$ cat src/rtl/pulse_dispenser.sv
// pulse_dispenser: replays a loaded count as a train of single-cycle step
// pulses, each tagged with a direction, with GAP idle cycles between pulses.
// Load handshake: a job is accepted on any rising edge where
// in_valid && in_ready. in_ready is high only in IDLE. There is no buffering,
// so the source holds in_valid (and its data) until it sees in_ready.
// done strobes for one cycle at the end of every accepted job.
// Optional feature macro: PULSE_DISPENSER_ABORT_EN adds an abort input that
// ends a running job early.
// All outputs are decoded from registered state only (Moore).
module pulse_dispenser #(
  parameter int WIDTH = 6,
  parameter int GAP   = 1
) (
  input  logic             clk,
  input  logic             rst,
  input  logic             in_valid,
  input  logic [WIDTH-1:0] in_count,
  input  logic             in_dir,
`ifdef PULSE_DISPENSER_ABORT_EN
  input  logic             abort,
`endif
  output logic             in_ready,
  output logic             pulse_out,
  output logic             pulse_dir,
  output logic             busy,
  output logic             done,
  output logic [WIDTH-1:0] remaining,
  output logic [1:0]       o_dbg_state
);

  typedef enum logic [1:0] {
    S_IDLE  = 2'd0,
    S_PULSE = 2'd1,
    S_GAP   = 2'd2,
    S_DONE  = 2'd3
  } state_t;

  // A zero gap means the PULSE state repeats directly without visiting GAP.
  localparam bit       NO_GAP     = (GAP == 0);
  localparam logic [7:0] GAP_RELOAD = (GAP > 0) ? 8'(GAP - 1) : 8'd0;

  state_t           r_state;
  logic [WIDTH-1:0] r_remaining;
  logic             r_dir;
  logic [7:0]       r_gap_cnt;
  logic             w_abort;

`ifdef PULSE_DISPENSER_ABORT_EN
  assign w_abort = abort;
`else
  assign w_abort = 1'b0;
`endif

  // Job sequencer: load, emit pulses with gap spacing, strobe done, return to idle.
  always_ff @(posedge clk) begin
    if (rst) begin
      r_state     <= S_IDLE;
      r_remaining <= '0;
      r_dir       <= 1'b0;
      r_gap_cnt   <= 8'd0;
    end else begin
      case (r_state)
        S_IDLE: begin
          if (in_valid) begin
            r_remaining <= in_count;
            r_dir       <= in_dir;
            r_state     <= (in_count == '0) ? S_DONE : S_PULSE;
          end
        end
        S_PULSE: begin
          // The pulse in this cycle is delivered even if aborted, so always count it.
          r_remaining <= r_remaining - 1'b1;
          if (r_remaining == WIDTH'(1) || w_abort) begin
            r_state <= S_DONE;
          end else if (NO_GAP) begin
            r_state <= S_PULSE;
          end else begin
            r_state   <= S_GAP;
            r_gap_cnt <= GAP_RELOAD;
          end
        end
        S_GAP: begin
          if (w_abort) begin
            r_state <= S_DONE;
          end else if (r_gap_cnt == 8'd0) begin
            r_state <= S_PULSE;
          end else begin
            r_gap_cnt <= r_gap_cnt - 8'd1;
          end
        end
        default: begin
          r_state <= S_IDLE;
        end
      endcase
    end
  end

  assign in_ready    = (r_state == S_IDLE);
  assign pulse_out   = (r_state == S_PULSE);
  assign busy        = (r_state != S_IDLE);
  assign done        = (r_state == S_DONE);
  assign pulse_dir   = r_dir;
  assign remaining   = r_remaining;
  assign o_dbg_state = r_state;

endmodule

$ cat config.mk
export PLATFORM = ihp-sg13g2
export DESIGN_NAME = pulse_dispenser
export DESIGN_NICKNAME = d
export VERILOG_FILES = /design/src/rtl/pulse_dispenser.sv
export SDC_FILE = /design/constraint.sdc
export NUM_CORES = 1
export LEC_CHECK = 0
export ABC_CLOCK_PERIOD_IN_PS = 2900
export BUFFER_PORTS_ARGS = -buffer_cell sg13g2_buf_4
export CAP_MARGIN = 5
export CORE_UTILIZATION = 50
export CTS_CLUSTER_DIAMETER = 200
export DETAILED_ROUTE_END_ITERATION = 8
export PLACE_DENSITY = 0.74
export SETUP_SLACK_MARGIN = 0.1
export SYNTH_ARGS = -nofsm -noshare
export SYNTH_HDL_FRONTEND = slang
export SYNTH_SLANG_ARGS = --single-unit
$ cat constraint.sdc
create_clock -name clk -period 2.9 [get_ports clk]
set_input_delay 0.145 -clock clk [delete_from_list [all_inputs] [get_ports clk]]
set_output_delay 0.145 -clock clk [all_outputs]
set_load 0.02 [all_outputs]
$ cat ihp-sg13g2_excerpts/config.mk
# Excerpt of ihp-sg13g2/config.mk
# A value set with ?= is a default, which the design's own settings replace.
export DONT_USE_CELLS += \
sg13g2_lgcp_1 \
sg13g2_sighold \
sg13g2_slgcp_1 \
sg13g2_dfrbp_2
export CORE_MARGIN ?= 17.5
export PLACE_DENSITY ?= 0.65
export MIN_ROUTING_LAYER    ?= Metal2
export MAX_ROUTING_LAYER    ?= Metal5
$ cat ihp-sg13g2_excerpts/tech.lef
# Excerpt of ihp-sg13g2/lef/sg13g2_tech.lef
LAYER Metal2
  TYPE ROUTING ;
  DIRECTION VERTICAL ;
  PITCH 0.48 ;
  WIDTH 0.20 ;
END Metal2
LAYER Metal3
  TYPE ROUTING ;
  DIRECTION HORIZONTAL ;
  PITCH 0.42 ;
  WIDTH 0.20 ;
END Metal3
LAYER Metal4
  TYPE ROUTING ;
  DIRECTION VERTICAL ;
  PITCH 0.48 ;
  WIDTH 0.20 ;
END Metal4
LAYER Metal5
  TYPE ROUTING ;
  DIRECTION HORIZONTAL ;
  PITCH 0.42 ;
  WIDTH 0.20 ;
END Metal5
# Excerpt of ihp-sg13g2/lef/sg13g2_stdcell.lef
SITE CoreSite
  CLASS CORE ;
  SIZE 0.48 BY 3.78 ;
END CoreSite
$ cat ihp-sg13g2_excerpts/setRC.tcl
# Excerpt of ihp-sg13g2/setRC.tcl
# Resistance in kohm and capacitance in pF, per um of wire. Final timing uses extracted values instead.
set_layer_rc -layer Metal2 -resistance 2.53519E-03 -capacitance 1.69121E-04
set_layer_rc -layer Metal3 -resistance 1.54329E-03 -capacitance 1.82832E-04
set_layer_rc -layer Metal4 -resistance 6.31424E-04 -capacitance 1.66454E-04
set_layer_rc -layer Metal5 -resistance 6.84051E-04 -capacitance 8.57431E-05
set_wire_rc -signal -resistance 2.07259E-03 -capacitance 1.73072E-04
set_wire_rc -clock -resistance 2.48603E-03 -capacitance 1.44812E-04
$ cat ihp-sg13g2_excerpts/cells.lib
/* Parts of the Liberty data used for synthesis and timing (excerpt, values as in the source). It
   holds, for a selection of cell families, the type with the most instances after synthesis of run
   1. Some cells of the worst setup path after synthesis of run 1 are included. Delay tables are
   given for some arcs of that path. Of an arc's conditions, only those that set its delay on the
   path are kept. Everything else is left out. */
/* ihp-sg13g2/lib/sg13g2_stdcell_typ_1p20V_25C.lib */
library (sg13g2_stdcell_typ_1p20V_25C) {
  delay_model : table_lookup;
  capacitive_load_unit (1,pf);
  leakage_power_unit : "1pW";
  time_unit : "1ns";
  voltage_unit : "1V";
  input_threshold_pct_fall : 50;
  input_threshold_pct_rise : 50;
  nom_temperature : 25;
  nom_voltage : 1.2;
  output_threshold_pct_fall : 50;
  output_threshold_pct_rise : 50;
  slew_lower_threshold_pct_fall : 20;
  slew_lower_threshold_pct_rise : 20;
  slew_upper_threshold_pct_fall : 80;
  slew_upper_threshold_pct_rise : 80;
  operating_conditions (sg13g2_stdcell_typ_1p20V_25C) {
    process : 1;
    temperature : 25;
    voltage : 1.2;
  }
  lu_table_template (TIMING_DELAY_7x7ds1) {
    variable_1 : input_net_transition;
    variable_2 : total_output_net_capacitance;
  }
  cell (sg13g2_a21oi_1) {
    area : 9.072;
    cell_leakage_power : 114.477;
    pin (Y) {
      direction : "output";
      function : "!((A1*A2)+B1)";
    }
    pin (A1) {
      direction : "input";
      capacitance : 0.00301392;
      rise_capacitance : 0.00298592;
      fall_capacitance : 0.00304192;
    }
    pin (A2) {
      direction : "input";
      capacitance : 0.00304949;
      rise_capacitance : 0.00309582;
      fall_capacitance : 0.00300316;
    }
    pin (B1) {
      direction : "input";
      capacitance : 0.00287829;
      rise_capacitance : 0.0029488;
      fall_capacitance : 0.00280779;
    }
  }
  cell (sg13g2_dfrbpq_1) {
    area : 48.9888;
    cell_leakage_power : 510.516;
    pin (Q) {
      direction : "output";
      function : "IQ";
    }
    pin (CLK) {
      direction : "input";
      capacitance : 0.00276968;
      rise_capacitance : 0.00296935;
      fall_capacitance : 0.00253673;
    }
    pin (D) {
      direction : "input";
      capacitance : 0.00141962;
      rise_capacitance : 0.00140953;
      fall_capacitance : 0.00142972;
    }
    pin (RESET_B) {
      direction : "input";
      capacitance : 0.00508666;
      rise_capacitance : 0.00509659;
      fall_capacitance : 0.00507838;
    }
    ff (IQ,IQN) {
      clear : "RESET_B'";
      clocked_on : "CLK";
      next_state : "D";
    }
  }
  cell (sg13g2_nor2_1) {
    area : 7.2576;
    cell_leakage_power : 82.9235;
    pin (Y) {
      direction : "output";
      function : "!(A+B)";
    }
    pin (A) {
      direction : "input";
      capacitance : 0.00304068;
      rise_capacitance : 0.00301218;
      fall_capacitance : 0.00306918;
    }
    pin (B) {
      direction : "input";
      capacitance : 0.00291906;
      rise_capacitance : 0.00299277;
      fall_capacitance : 0.00284534;
    }
  }
  cell (sg13g2_nor2b_1) {
    area : 9.072;
    pin (Y) {
      direction : "output";
      function : "!(A+!B_N)";
      timing () {
        related_pin : "B_N";
        timing_sense : positive_unate;
        timing_type : combinational;
        cell_rise (TIMING_DELAY_7x7ds1) {
          index_1 ("0.0186, 0.0966, 0.174, 0.3294, 0.6408, 1.263, 2.5074");
          index_2 ("0.001, 0.0234, 0.039, 0.0648, 0.108, 0.18, 0.3");
          values ( \
            "0.0718906, 0.203199, 0.292994, 0.441362, 0.689935, 1.10338, 1.79305", \
            "0.105429, 0.236985, 0.327056, 0.475574, 0.724119, 1.13847, 1.82787", \
            "0.126989, 0.258726, 0.348764, 0.49739, 0.746092, 1.15988, 1.85035", \
            "0.15766, 0.290193, 0.380441, 0.529099, 0.777586, 1.19165, 1.88131", \
            "0.199678, 0.335331, 0.425212, 0.574097, 0.822785, 1.23694, 1.92687", \
            "0.257633, 0.399417, 0.489182, 0.638048, 0.887326, 1.3009, 1.99071", \
            "0.33249, 0.488753, 0.578974, 0.728364, 0.977157, 1.39116, 2.08124" \
          );
        }
      }
    }
    pin (A) {
      direction : "input";
      capacitance : 0.00292348;
      rise_capacitance : 0.00299738;
      fall_capacitance : 0.00284958;
    }
    pin (B_N) {
      direction : "input";
      capacitance : 0.00226593;
      rise_capacitance : 0.00229613;
      fall_capacitance : 0.00223574;
    }
  }
  cell (sg13g2_o21ai_1) {
    area : 9.072;
    cell_leakage_power : 126.64;
    pin (Y) {
      direction : "output";
      function : "!((A1+A2)*B1)";
      timing () {
        related_pin : "B1";
        timing_sense : negative_unate;
        timing_type : combinational;
        when : "(!A1 * A2)";
        cell_fall (TIMING_DELAY_7x7ds1) {
          index_1 ("0.0186, 0.0966, 0.174, 0.3294, 0.6408, 1.263, 2.5074");
          index_2 ("0.001, 0.0234, 0.039, 0.0648, 0.108, 0.18, 0.3");
          values ( \
            "0.0305325, 0.125421, 0.189685, 0.295857, 0.473533, 0.769475, 1.2627", \
            "0.0513187, 0.164905, 0.230136, 0.336448, 0.514298, 0.81075, 1.30396", \
            "0.0623565, 0.198658, 0.268314, 0.376429, 0.554242, 0.850408, 1.34397", \
            "0.0764785, 0.250706, 0.332275, 0.450627, 0.633447, 0.929889, 1.42266", \
            "0.0946925, 0.325776, 0.429484, 0.57201, 0.778373, 1.08925, 1.58432", \
            "0.116567, 0.429012, 0.565673, 0.750947, 1.00547, 1.36629, 1.89842", \
            "0.139551, 0.558188, 0.747135, 0.995308, 1.33004, 1.78661, 2.42144" \
          );
        }
      }
    }
    pin (A1) {
      direction : "input";
      capacitance : 0.00337155;
      rise_capacitance : 0.00346418;
      fall_capacitance : 0.00327892;
    }
    pin (A2) {
      direction : "input";
      capacitance : 0.0033406;
      rise_capacitance : 0.00352754;
      fall_capacitance : 0.00315366;
    }
    pin (B1) {
      direction : "input";
      capacitance : 0.00320963;
      rise_capacitance : 0.00329962;
      fall_capacitance : 0.00311964;
    }
  }
}
# --- Word level (Yosys, flattened, before mapping) ---
# Cells that the tools add are included.
classes:
  n_eq_ne: 8
  reduce_logical: 10
  mux: 10
  add_sub_neg: 2
ops:
  columns: ["operator", "n"]
  rows:
  - ["8-bit 2-to-1 mux", 2]
  - ["8-bit case mux with 2 select lines", 1]
  - ["6-bit case mux with 2 select lines", 1]
  - ["8-bit zero test", 1]
  - ["2-bit != test, second input constant", 4]
  - ["8-bit by 1-bit subtractor with 8-bit output, second input constant", 1]
  - ["6-bit by 1-bit == test with 1-bit output, second input constant", 1]
  - ["6-bit zero test", 1]
  - ["2-bit 2-to-1 mux", 3]
  - ["6-bit 2-to-1 mux", 1]
  - ["2-bit case mux with 3 select lines", 1]
  - ["2-bit AND reduction", 3]
  - ["2-bit nonzero test", 3]
  - ["6-bit by 1-bit subtractor with 6-bit output, second input constant", 1]
  - ["2-bit == test, second input constant", 2]
  - ["3-bit AND reduction", 1]
  - ["2-bit by 1-bit == test with 1-bit output, second input constant", 1]
  - ["2-bit zero test", 1]
  - ["1-bit 2-to-1 mux", 1]
totals:
  reg_bits: 17
  word_cells: 34

# --- Longest topological paths before layout ---
# Gate-level depths: netlist of run 1.
depth:
  word_depth: 4
  ltp_mapped: 5

# --- Worst setup path after synthesis of run 1 ---
# No wires, ideal clock.
synth_timing:
  kind: "register to register"
  start: "reg r_state[0] (netlist: o_dbg_state[0])"
  end: "reg r_gap_cnt[6]"
  slack_ns: 1.853
  setup_time_ns: 0.133
  t_arrival_ns: 0.914
  path_stages_with_launch: 5
  period_less_slack_ns: 1.047
  path_buffers: 0
  cell_sequence: "dfrbpq_1 nor2b_1 o21ai_1 nand2_2 a221oi_1"
synth_between:
  elab_chain_cells: 3
  elab_cells_between_ends: 7
  cone_classes: "4 x eq/ne; 1 x mux; 2 x reduce/logical"
synth_rtl:
  columns: ["element", "line", "rtl"]
  rows:
  - ["start, declared", "42", "state_t r_state;"]
  - ["start signal, assigned", "67", "r_state <= (in_count == '0) ? S_DONE : S_PULSE;"]
  - ["2-bit by 1-bit == test with 1-bit output *", null, null]
  - ["via pulse_out", "23", "output logic pulse_out,"]
  - ["2-bit != test (no line) / 2-bit nonzero test (equally long branches)", null, null]
  - ["3-bit AND reduction (no line)", null, null]
  - ["end signal, assigned", "88", "r_gap_cnt <= r_gap_cnt - 8'd1;"]
  - ["end, declared", "45", "logic [7:0] r_gap_cnt;"]
# The timed path passes the listed nets; every way through them passes the cells marked *.
# A chain may end at the register's enable or synchronous reset.

# --- Final worst setup path of run 1 ---
layout_timing:
  start: "reg r_state[0] (netlist: o_dbg_state[0])"
  end: "reg r_gap_cnt[6]"
layout_between:
  elab_chain_cells: 3
  elab_cells_between_ends: 7
  cone_classes: "4 x eq/ne; 1 x mux; 2 x reduce/logical"
layout_rtl:
  columns: ["element", "line", "rtl"]
  rows:
  - ["2-bit == test / 2-bit by 1-bit == test with 1-bit output (equally long branches)", "62", "case (r_state)"]
  - ["2-bit != test (no line) / 2-bit nonzero test (equally long branches)", null, null]
  - ["3-bit AND reduction (no line)", null, null]
# Parallel ways exist; a longest one is shown, timed or not.

# --- Use of the excerpt's cells after synthesis of run 1 ---
synth_cell_usage:
  columns: ["cell_type", "n", "total_area_um2"]
  rows:
  - ["dfrbpq_1", 17, 832.8]
  - ["a21oi_1", 16, 145.2]
  - ["o21ai_1", 13, 117.9]
  - ["nor2_1", 10, 72.6]
  - ["nor2b_1", 3, 27.2]
  - ["other types (24)", 73, 743.8]
  - ["all cells", 132, 1939.5]

# --- Slew, load and delay along the worst setup path after synthesis of run 1 ---
# No wires, ideal clock.
synth_launch:
  kind: "register to register"
  launch_clock_arrival_ns: 0.0000
synth_path_arcs:
  columns: ["cell_type", "arc", "edges", "in_slew_ns", "load_pF", "arc_delay_ns"]
  rows:
  - ["dfrbpq_1", "CLK -> Q", "rise -> rise", 0.0000, 0.0272, 0.2231]
  - ["nor2b_1", "B_N -> Y", "rise -> rise", 0.1185, 0.0398, 0.3381]
  - ["o21ai_1", "B1 -> Y", "rise -> fall", 0.3426, 0.0172, 0.2054]
  - ["nand2_2", "A -> Y", "fall -> rise", 0.1660, 0.0121, 0.0743]
  - ["a221oi_1", "A1 -> Y", "rise -> fall", 0.0605, 0.0014, 0.0727]
synth_path_end:
  t_arrival_ns: 0.9136
  required_ns: 2.7667
  slack_ns: 1.8532

==> results of run 1 <==
-- per-stage QoR --
step	total power [mW]	utilization	instances	setup WS (ns)
CTS	0.545	0.648	179	1.66
floorplan	0.409	-	148	1.85
global placement	0.455	0.631	171	1.74
detailed placement	0.456	0.631	171	1.68
global route	0.567	0.648	179	1.52
finish	0.542	0.648	179	1.63
-- power groups by stage --
| stage | Sequential (mW) | Combinational, mW | Clock [mW] |
|---|---|---|---|
| 2_1_floorplan | 0.355 | 0.0542 | 0 |
| 3_3_place_gp | 0.350 | 0.105 | 0 |
| 3_5_place_dp | 0.350 | 0.106 | 0 |
| 4_1_cts | 0.345 | 0.106 | 0.0939 |
| 5_1_grt | 0.346 | 0.117 | 0.104 |
| 6_report | 0.345 | 0.106 | 0.0905 |
-- placed cells by master, fill, tap and decap left out, drive strengths merged --
cell,n
nor3,7
nor2,10
nor2b,3
or2,4
inv,13
nor4,7
nand4,2
tiehi,17
a22oi,2
o21ai,13
dfrbpq,17
and3,1
nand2b,5
mux2,2
buf,32
or4,4
nand3,6
a21oi,16
and2,4
a21o,2
a221oi,4
nand2,8
-- worst max-delay path: cells and delay by family (launching register included) --
family                 cells  cell delay (ns)
AOI/OAI and AO/OA          2             0.33
buffers and inverters      1             0.18
DFF                        1             0.24
and+or+nand+nor            2             0.41
-- worst paths after layout --
check / depth (start not counted) / endpoint / from / slack, ns
max: 5 / r_gap_cnt[6] / o_dbg_state[0] / 1.63
min: 2 / remaining[1] / rst / 0.12
max reg2reg: 5 / r_gap_cnt[6] / o_dbg_state[0] / 1.63
min reg2reg: 2 / r_gap_cnt[7] / r_gap_cnt[7] / 0.33
-- final cells by class --
| cell class | count | share of cell area |
|---|---|---|
| multi-input combinational | 100 | 0.411 |
| clock buffer | 5 | 0.0187 |
| clock inverter | 3 | 0.00673 |
| sequential | 17 | 0.343 |
| inverter | 10 | 0.0224 |
| timing repair buffer | 27 | 0.147 |
| tie | 17 | 0.0509 |
-- kinds of logic (layout without fill, tap and decap cells) --
logic type / after synthesis / in the layout
AO/OA/AOI/OAI: 37 / 37
buffers and inverters: 14 / 45
flip-flops: 17 / 17
multiplexers: 2 / 2
other: 1 / 17
AND/OR/NAND/NOR: 61 / 61
-- state kept, by name, indices dropped and copies added, names as in the netlist --
name	count
remaining	6
o_dbg_state	2
r_gap_cnt	8
pulse_dir	1
-- metal layers --
layer	global-route usage	part of all wire	up-vias
Metal5	0	0.00052	-
Metal4	0.00106	0.041	2
Metal3	0.0890	0.40	37
Metal2	0.173	0.56	467
Metal1	-	-	565
==> qor.log, run 1 <==
[synthesis] top post-synthesis cells by area sg13g2_dfrbpq_1, sg13g2_a21oi_1, sg13g2_o21ai_1
[placement] final HPWL from detailed placement 3110 microns
[cts] Num CTS Buffers 5
[worst_setup_path] data arrival time of the critical path 1.33 ns
[final_layout] Layout area overhead 25.1%
[sta] final critical-path required period 1.27 ns
[min_path] path category of the worst min-delay check input port to flip-flop
[route] drt wl/cell 21.6 microns
[cts] worst skew pair latency 0.18 ns
[synthesis] mux share of post-synthesis cell area 0.0187
[route] Routed Wire Length 3860 microns
[sta] final count of pins violating max slew 0
[synthesis] Simple-Gate Fraction of Synth Area 0.305
[cts] CTS HTree Levels 2
[placement] Area after DPL 2360 sq um
[global_routing] GRT Resource Usage Total 0.0628
[worst_setup_path] critical path cell sequence buf_1 -> nor2b_1 -> o21ai_1 -> nand2_2 -> a221oi_1
[sta] setup repair after global routing missed its margin false
[floorplan] Core Region 3740 sq um
[pwr] clock network fraction of total power 0.167
[worst_setup_path] data required time of the worst path 2.96 ns
[sta] final period utilization 0.438
[worst_setup_path] maximum fanout count along the critical path 8
[sta] count of final hold-check violations 0
[worst_setup_path] startpoint type of the worst setup path flip-flop
[final_layout] finished layout cell area 2430 sq um
[synthesis] cell area after synthesis 1940 sq um
[route] vias post-DR 1,071
[pwr] maximum resistive drop on vdd 0.00175 V
[sta] max frequency 787 MHz
[sta] Slew @ Worst Pin 0.358 ns
[route] Metal4 routed wirelength 157 microns
[route] number of remaining DRC errors 0
[final_layout] area of the multi-input gates 998 sq um
[cts] count of hold buffers inserted by post-cts repair 0
[route] routed wl Metal3 1540 microns
[job] max-cap violation count 0
[placement] GP Congestion 0.520
[worst_setup_path] critical path type flip-flop to flip-flop
[global_routing] maximum number of pins on one net before global-route repair 9
[synthesis] share of the yosys chip area belonging to registers 0.429
[final_layout] total of fill cells in the finished design 194
[final_layout] Final Net Count 188
[cts] Post-CTS Setup Inserts 0
[synthesis] top flip-flop cell by instance count after synthesis sg13g2_dfrbpq_1
[floorplan] I/O pin count 23
[global_routing] total gr overflow 0
[pwr] design internal power 419 uW
[floorplan] DIE AREA 9460 sq um
[sta] Sum Neg Setup Slack 0 ns
[sta] tightest hold margin 0.117 ns
[synthesis] post-synthesis compound-gate area fraction 0.191
[final_layout] antenna diode count 0
[cts] CTS tree done
[floorplan] initial cell density of the core 0.518
[route] number of design-rule violations left by the first detailed-router iteration 68
[pwr] share of power burned in combinational logic 0.196
[floorplan] # rows 16
[placement] count of buffers from port buffering 22
[synthesis] Synth Register Bits 17
[pwr] power density relative to cell area 223 nW/um^2
[final_layout] proportion of layout cells with a drive suffix above 1 0.184
[synthesis] number of standard cells after synthesis 132
[worst_setup_path] largest stage delay on the critical path 0.31 ns
[route] post-route ant nets 0
[sta] number of failing setup endpoints in the final timing report 0
[synthesis] cell type contributing the most total cell area after synthesis sg13g2_dfrbpq_1
[pwr] net switching power of the design 122 uW
[cts] total number of clock tree sinks 17
[worst_setup_path] sort of element at the end of the critical path flip-flop
[sta] number of max-fanout violations in the final report 0
[global_routing] number of antenna violations at the first check in global routing 0
[global_routing] number of global-route vias before repair 1,029
[global_routing] wire length of the first global-routing pass 6440 microns
[cts] worst-case clock buffer depth 2
[synthesis] largest family of logic cells by synthesized area simple AND/OR/NAND/NOR gates
[route] detail-routed via count per cell 5.98
[floorplan] Die Wd 97.3 microns
[cts] Post-CTS Resized 0
[pwr] static leakage power 96.2 nW
[sta] final clock skew 0.00387 ns
[worst_setup_path] slowest stage cell, crit path sg13g2_nor2b_1
[floorplan] height of the die 97.3 microns
[synthesis] Synth top cells by count sg13g2_dfrbpq_1, sg13g2_a21oi_1, sg13g2_o21ai_1
[pwr] switching share of power 0.226
[floorplan] Tapcells 0
[synthesis] post-synthesis cell type count 29
[route] Initial DRT Pass Iterations 4
[synthesis] top-count cell post-synth sg13g2_dfrbpq_1
[pwr] share of total power in sequential cells 0.637
[synthesis] synthesis warning total 1
[synthesis] xor/xnor share of the synthesized area 0
[run_status] outcome finished clean
[final_layout] Seq. cell area 833 sq um
[synthesis] synthesized area divided by synthesized cell count 14.7 sq um
[synthesis] post-synth top area share 0.429
[sta] normalized max-slew margin 0.857
[cts] clock transition time at the flip-flop clock pins of the worst setup and hold paths 0.06 ns
[cts] buffer type at the clock tree root sg13g2_buf_2
[route] Metal2 wire length 2160 microns
(Power assumes the default switching activity.)
==> inputs of run 2 (changes only) <==
ABC_CLOCK_PERIOD_IN_PS = 1300   (was 2900)
clock period = 1.3 ns   (was 2.9 ns; I/O delays follow)
==> run 2 against run 1 <==
Effect of this change:
- clock power rose by 140%
- register-to-register slack got worse by 1.4 ns
- setup slack got worse by 1.4 ns
- via count rose by 6.9%
- first-iteration DRC count rose by 44%
- combinational power rose by 130%
- count of clock-buffer cells in the layout did not move
- critical endpoint is now pulse_out
- largest cell class unchanged
- largest power group unchanged
- highest routed layer unchanged
==> qor.log, run 2 (synthesis results as in run 1) <==
[floorplan] # rows 16 [unchanged]
[job] max-cap violation count 0 [unchanged]
[placement] final HPWL from detailed placement 3240 microns [+4.3%]
[sta] max frequency 947 MHz
[route] number of design-rule violations left by the first detailed-router iteration 98 [+44%]
[placement] placed cell count 175 [+2.3%]
[worst_setup_path] startpoint of the most critical register-to-register path remaining[4]
[final_layout] final instance count without filler cells 186 [+3.9%]
[cts] clock transition time at the flip-flop clock pins of the worst setup and hold paths 0.06 ns [about the same]
[sta] Worst Slack Setup Final 0.245 ns [-1.38 ns]
[route] Metal2 wire length 2140 microns [-0.83%]
[final_layout] proportion of layout cells with a drive suffix above 1 0.183 [-0.00156]
[route] Metal4 routed wirelength 409 microns [+160%]
[route] drt wl/cell 22.3 microns [+3.3%]
[route] routed wl Metal3 1580 microns [+2.7%]
[worst_setup_path] end point of the critical path pulse_out
[worst_setup_path] sort of element at the end of the critical path output pin
[sta] final clock skew 0.0103 ns [+0.00646 ns]
[worst_setup_path] launch point of the critical path o_dbg_state[0]
[sta] tightest hold margin 0.0340 ns [-0.0828 ns]
[route] post-route ant nets 0 [unchanged]
[sta] Sum Neg Setup Slack 0 ns [unchanged]
[sta] number of max-fanout violations in the final report 0 [unchanged]
[floorplan] Die Wd 97.3 microns [unchanged]
[global_routing] maximum number of pins on one net before global-route repair 9 [unchanged]
[run_status] outcome finished clean
[worst_setup_path] largest stage delay on the critical path 0.26 ns [-0.05 ns]
[cts] Num CTS Buffers 5 [unchanged]
[final_layout] most frequent cells in the layout sg13g2_buf_4, sg13g2_dfrbpq_1, sg13g2_tiehi, sg13g2_a21oi_1
[min_path] path category of the worst min-delay check input port to flip-flop
[global_routing] total gr overflow 0 [unchanged]
[route] detail-routed via count per cell 6.16 [+2.9%]
[sta] number of failing setup endpoints in the final timing report 0 [unchanged]
[floorplan] I/O pin count 23 [unchanged]
[pwr] power density relative to cell area 493 nW/um^2 [+120%]
[worst_setup_path] critical path type flip-flop to output pin
[route] number of remaining DRC errors 0 [unchanged]
[sta] Slew @ Worst Pin 0.367 ns [+0.00895 ns]
[floorplan] Core Region 3740 sq um [unchanged]
[worst_setup_path] data required time of the worst path 1.24 ns [-1.72 ns]
[final_layout] total of fill cells in the finished design 199 [+2.6%]
[worst_setup_path] slowest stage cell, crit path sg13g2_dfrbpq_1
[worst_setup_path] Reg-to-Reg End r_gap_cnt[4]
[sta] final count of pins violating max slew 0 [unchanged]
[final_layout] most common library cell in the layout ignoring fill and taps sg13g2_buf_4
[worst_setup_path] setup slack of the worst register-to-register path 0.25 ns [-1.38 ns]
[cts] buffer type at the clock tree root sg13g2_buf_2
[route] Routed Wire Length 4150 microns [+7.4%]
[final_layout] Layout area overhead 28.3%
[final_layout] finished layout cell area 2490 sq um [+2.5%]
[cts] total number of clock tree sinks 17 [unchanged]
[sta] final critical-path required period 1.06 ns
[global_routing] number of global-route vias before repair 1,114 [+8.3%]
[cts] worst skew pair latency 0.20 ns [+0.02 ns]
[pwr] maximum resistive drop on vdd 0.00422 V [+140%]
[final_layout] Largest Register r_gap_cnt
[global_routing] number of antenna violations at the first check in global routing 0 [unchanged]
[sta] final period utilization 0.812
[final_layout] antenna diode count 0 [unchanged]
[sta] setup repair after global routing missed its margin false
[floorplan] DIE AREA 9460 sq um [unchanged]
[placement] Area after DPL 2390 sq um [+1.2%]
[sta] count of final hold-check violations 0 [unchanged]
[placement] setup slack after placement 0.171 ns [-1.51 ns]
[worst_setup_path] maximum fanout count along the critical path 7 [-1]
[floorplan] height of the die 97.3 microns [unchanged]
[route] vias post-DR 1,145 [+6.9%]
[worst_setup_path] critical path cell sequence nor2b_1 -> buf_1 -> buf_4
[floorplan] Tapcells 0 [unchanged]
[floorplan] initial cell density of the core 0.518 [unchanged]
[placement] count of buffers from port buffering 22 [unchanged]
[cts] CTS HTree Levels 2 [unchanged]
[worst_setup_path] startpoint type of the worst setup path flip-flop
[cts] worst-case clock buffer depth 2 [unchanged]
[final_layout] number of flip-flops in the largest register 8 [unchanged]
[worst_setup_path] data arrival time of the critical path 0.99 ns [-0.34 ns]
[route] Initial DRT Pass Iterations 4 [unchanged]
[sta] normalized max-slew margin 0.854 [-0.00357]
[global_routing] wire length of the first global-routing pass 6880 microns [+6.8%]
[global_routing] GRT Resource Usage Total 0.0696 [+0.00678]
[worst_setup_path] depth of the worst register-to-register path 5 [unchanged]
[cts] CTS tree done
[final_layout] Final Net Count 195 [+3.7%]
[placement] GP Congestion 0.502 [-3.4%]
[pwr] static leakage power 91.4 nW [-5.0%]
run 2: changes by cell type in the layout (fill, tap and decap cells not counted), sizes merged:
cell         delta
dlygate4sd3     +1
buf             +6
run 2: worst min path at each step:
| stage | start | to | slack, ns | depth (start not counted) |
|---|---|---|---|---|
| 2_1_floorplan | in_dir | pulse_dir | 0.17 | 2 |
| 3_3_place_gp | rst | o_dbg_state[0] | 0.21 | 2 |
| 3_5_place_dp | rst | o_dbg_state[0] | 0.21 | 2 |
| 4_1_cts | in_dir | pulse_dir | 0.03 | 3 |
| 5_1_grt | in_dir | pulse_dir | 0.004 | 3 |
| 6_report | in_dir | pulse_dir | 0.03 | 3 |
run 2: what timing repair did:
action                                 CTS  global route
endpoints found under the hold margin    2             0
setup endpoints to repair                0             3
gates resized for setup                  0             0
hold buffers                             1             0
setup buffers                            0             2
run 2: worst max-delay path: cells and delay by family, from the launching register on:
family	cells	cell delay, ns
flip-flops	1	0.26
buffers and inverters	2	0.28
AND/OR/NAND/NOR	1	0.25
run 2: final cells by class:
cell class                      instances  area, sq um  share of cell area
Clock inverter                          3         16.3             0.00656
Timing Repair Buffer                   34          417               0.168
Sequential cell                        17          833               0.335
Multi-Input combinational cell        100          998               0.401
Clock buffer                            5         45.4              0.0182
Tie cell                               17          123              0.0496
Inverter                               10         54.4              0.0219
run 2: through the flow:
stage | total power [mW] | util
after floorplan | 0.912 | -
after global placement | 1.02 | 0.639
after detailed placement | 1.02 | 0.639
after CTS | 1.23 | 0.660
after global routing | 1.29 | 0.664
final | 1.23 | 0.664
run 2: power breakdown:
part	switching (mW)	internal, mW
clock network	0.130	0.0833
logic	0.128	0.114
registers	0.0273	0.743
run 2: layer usage:
| layer | vias up | GRT usage | share of wire |
|---|---|---|---|
| Metal1 | 578 | - | - |
| Metal2 | 503 | 0.196 | 0.52 |
| Metal3 | 61 | 0.0898 | 0.38 |
| Metal4 | 3 | 0.00794 | 0.099 |
| Metal5 | - | 0 | 0.0029 |
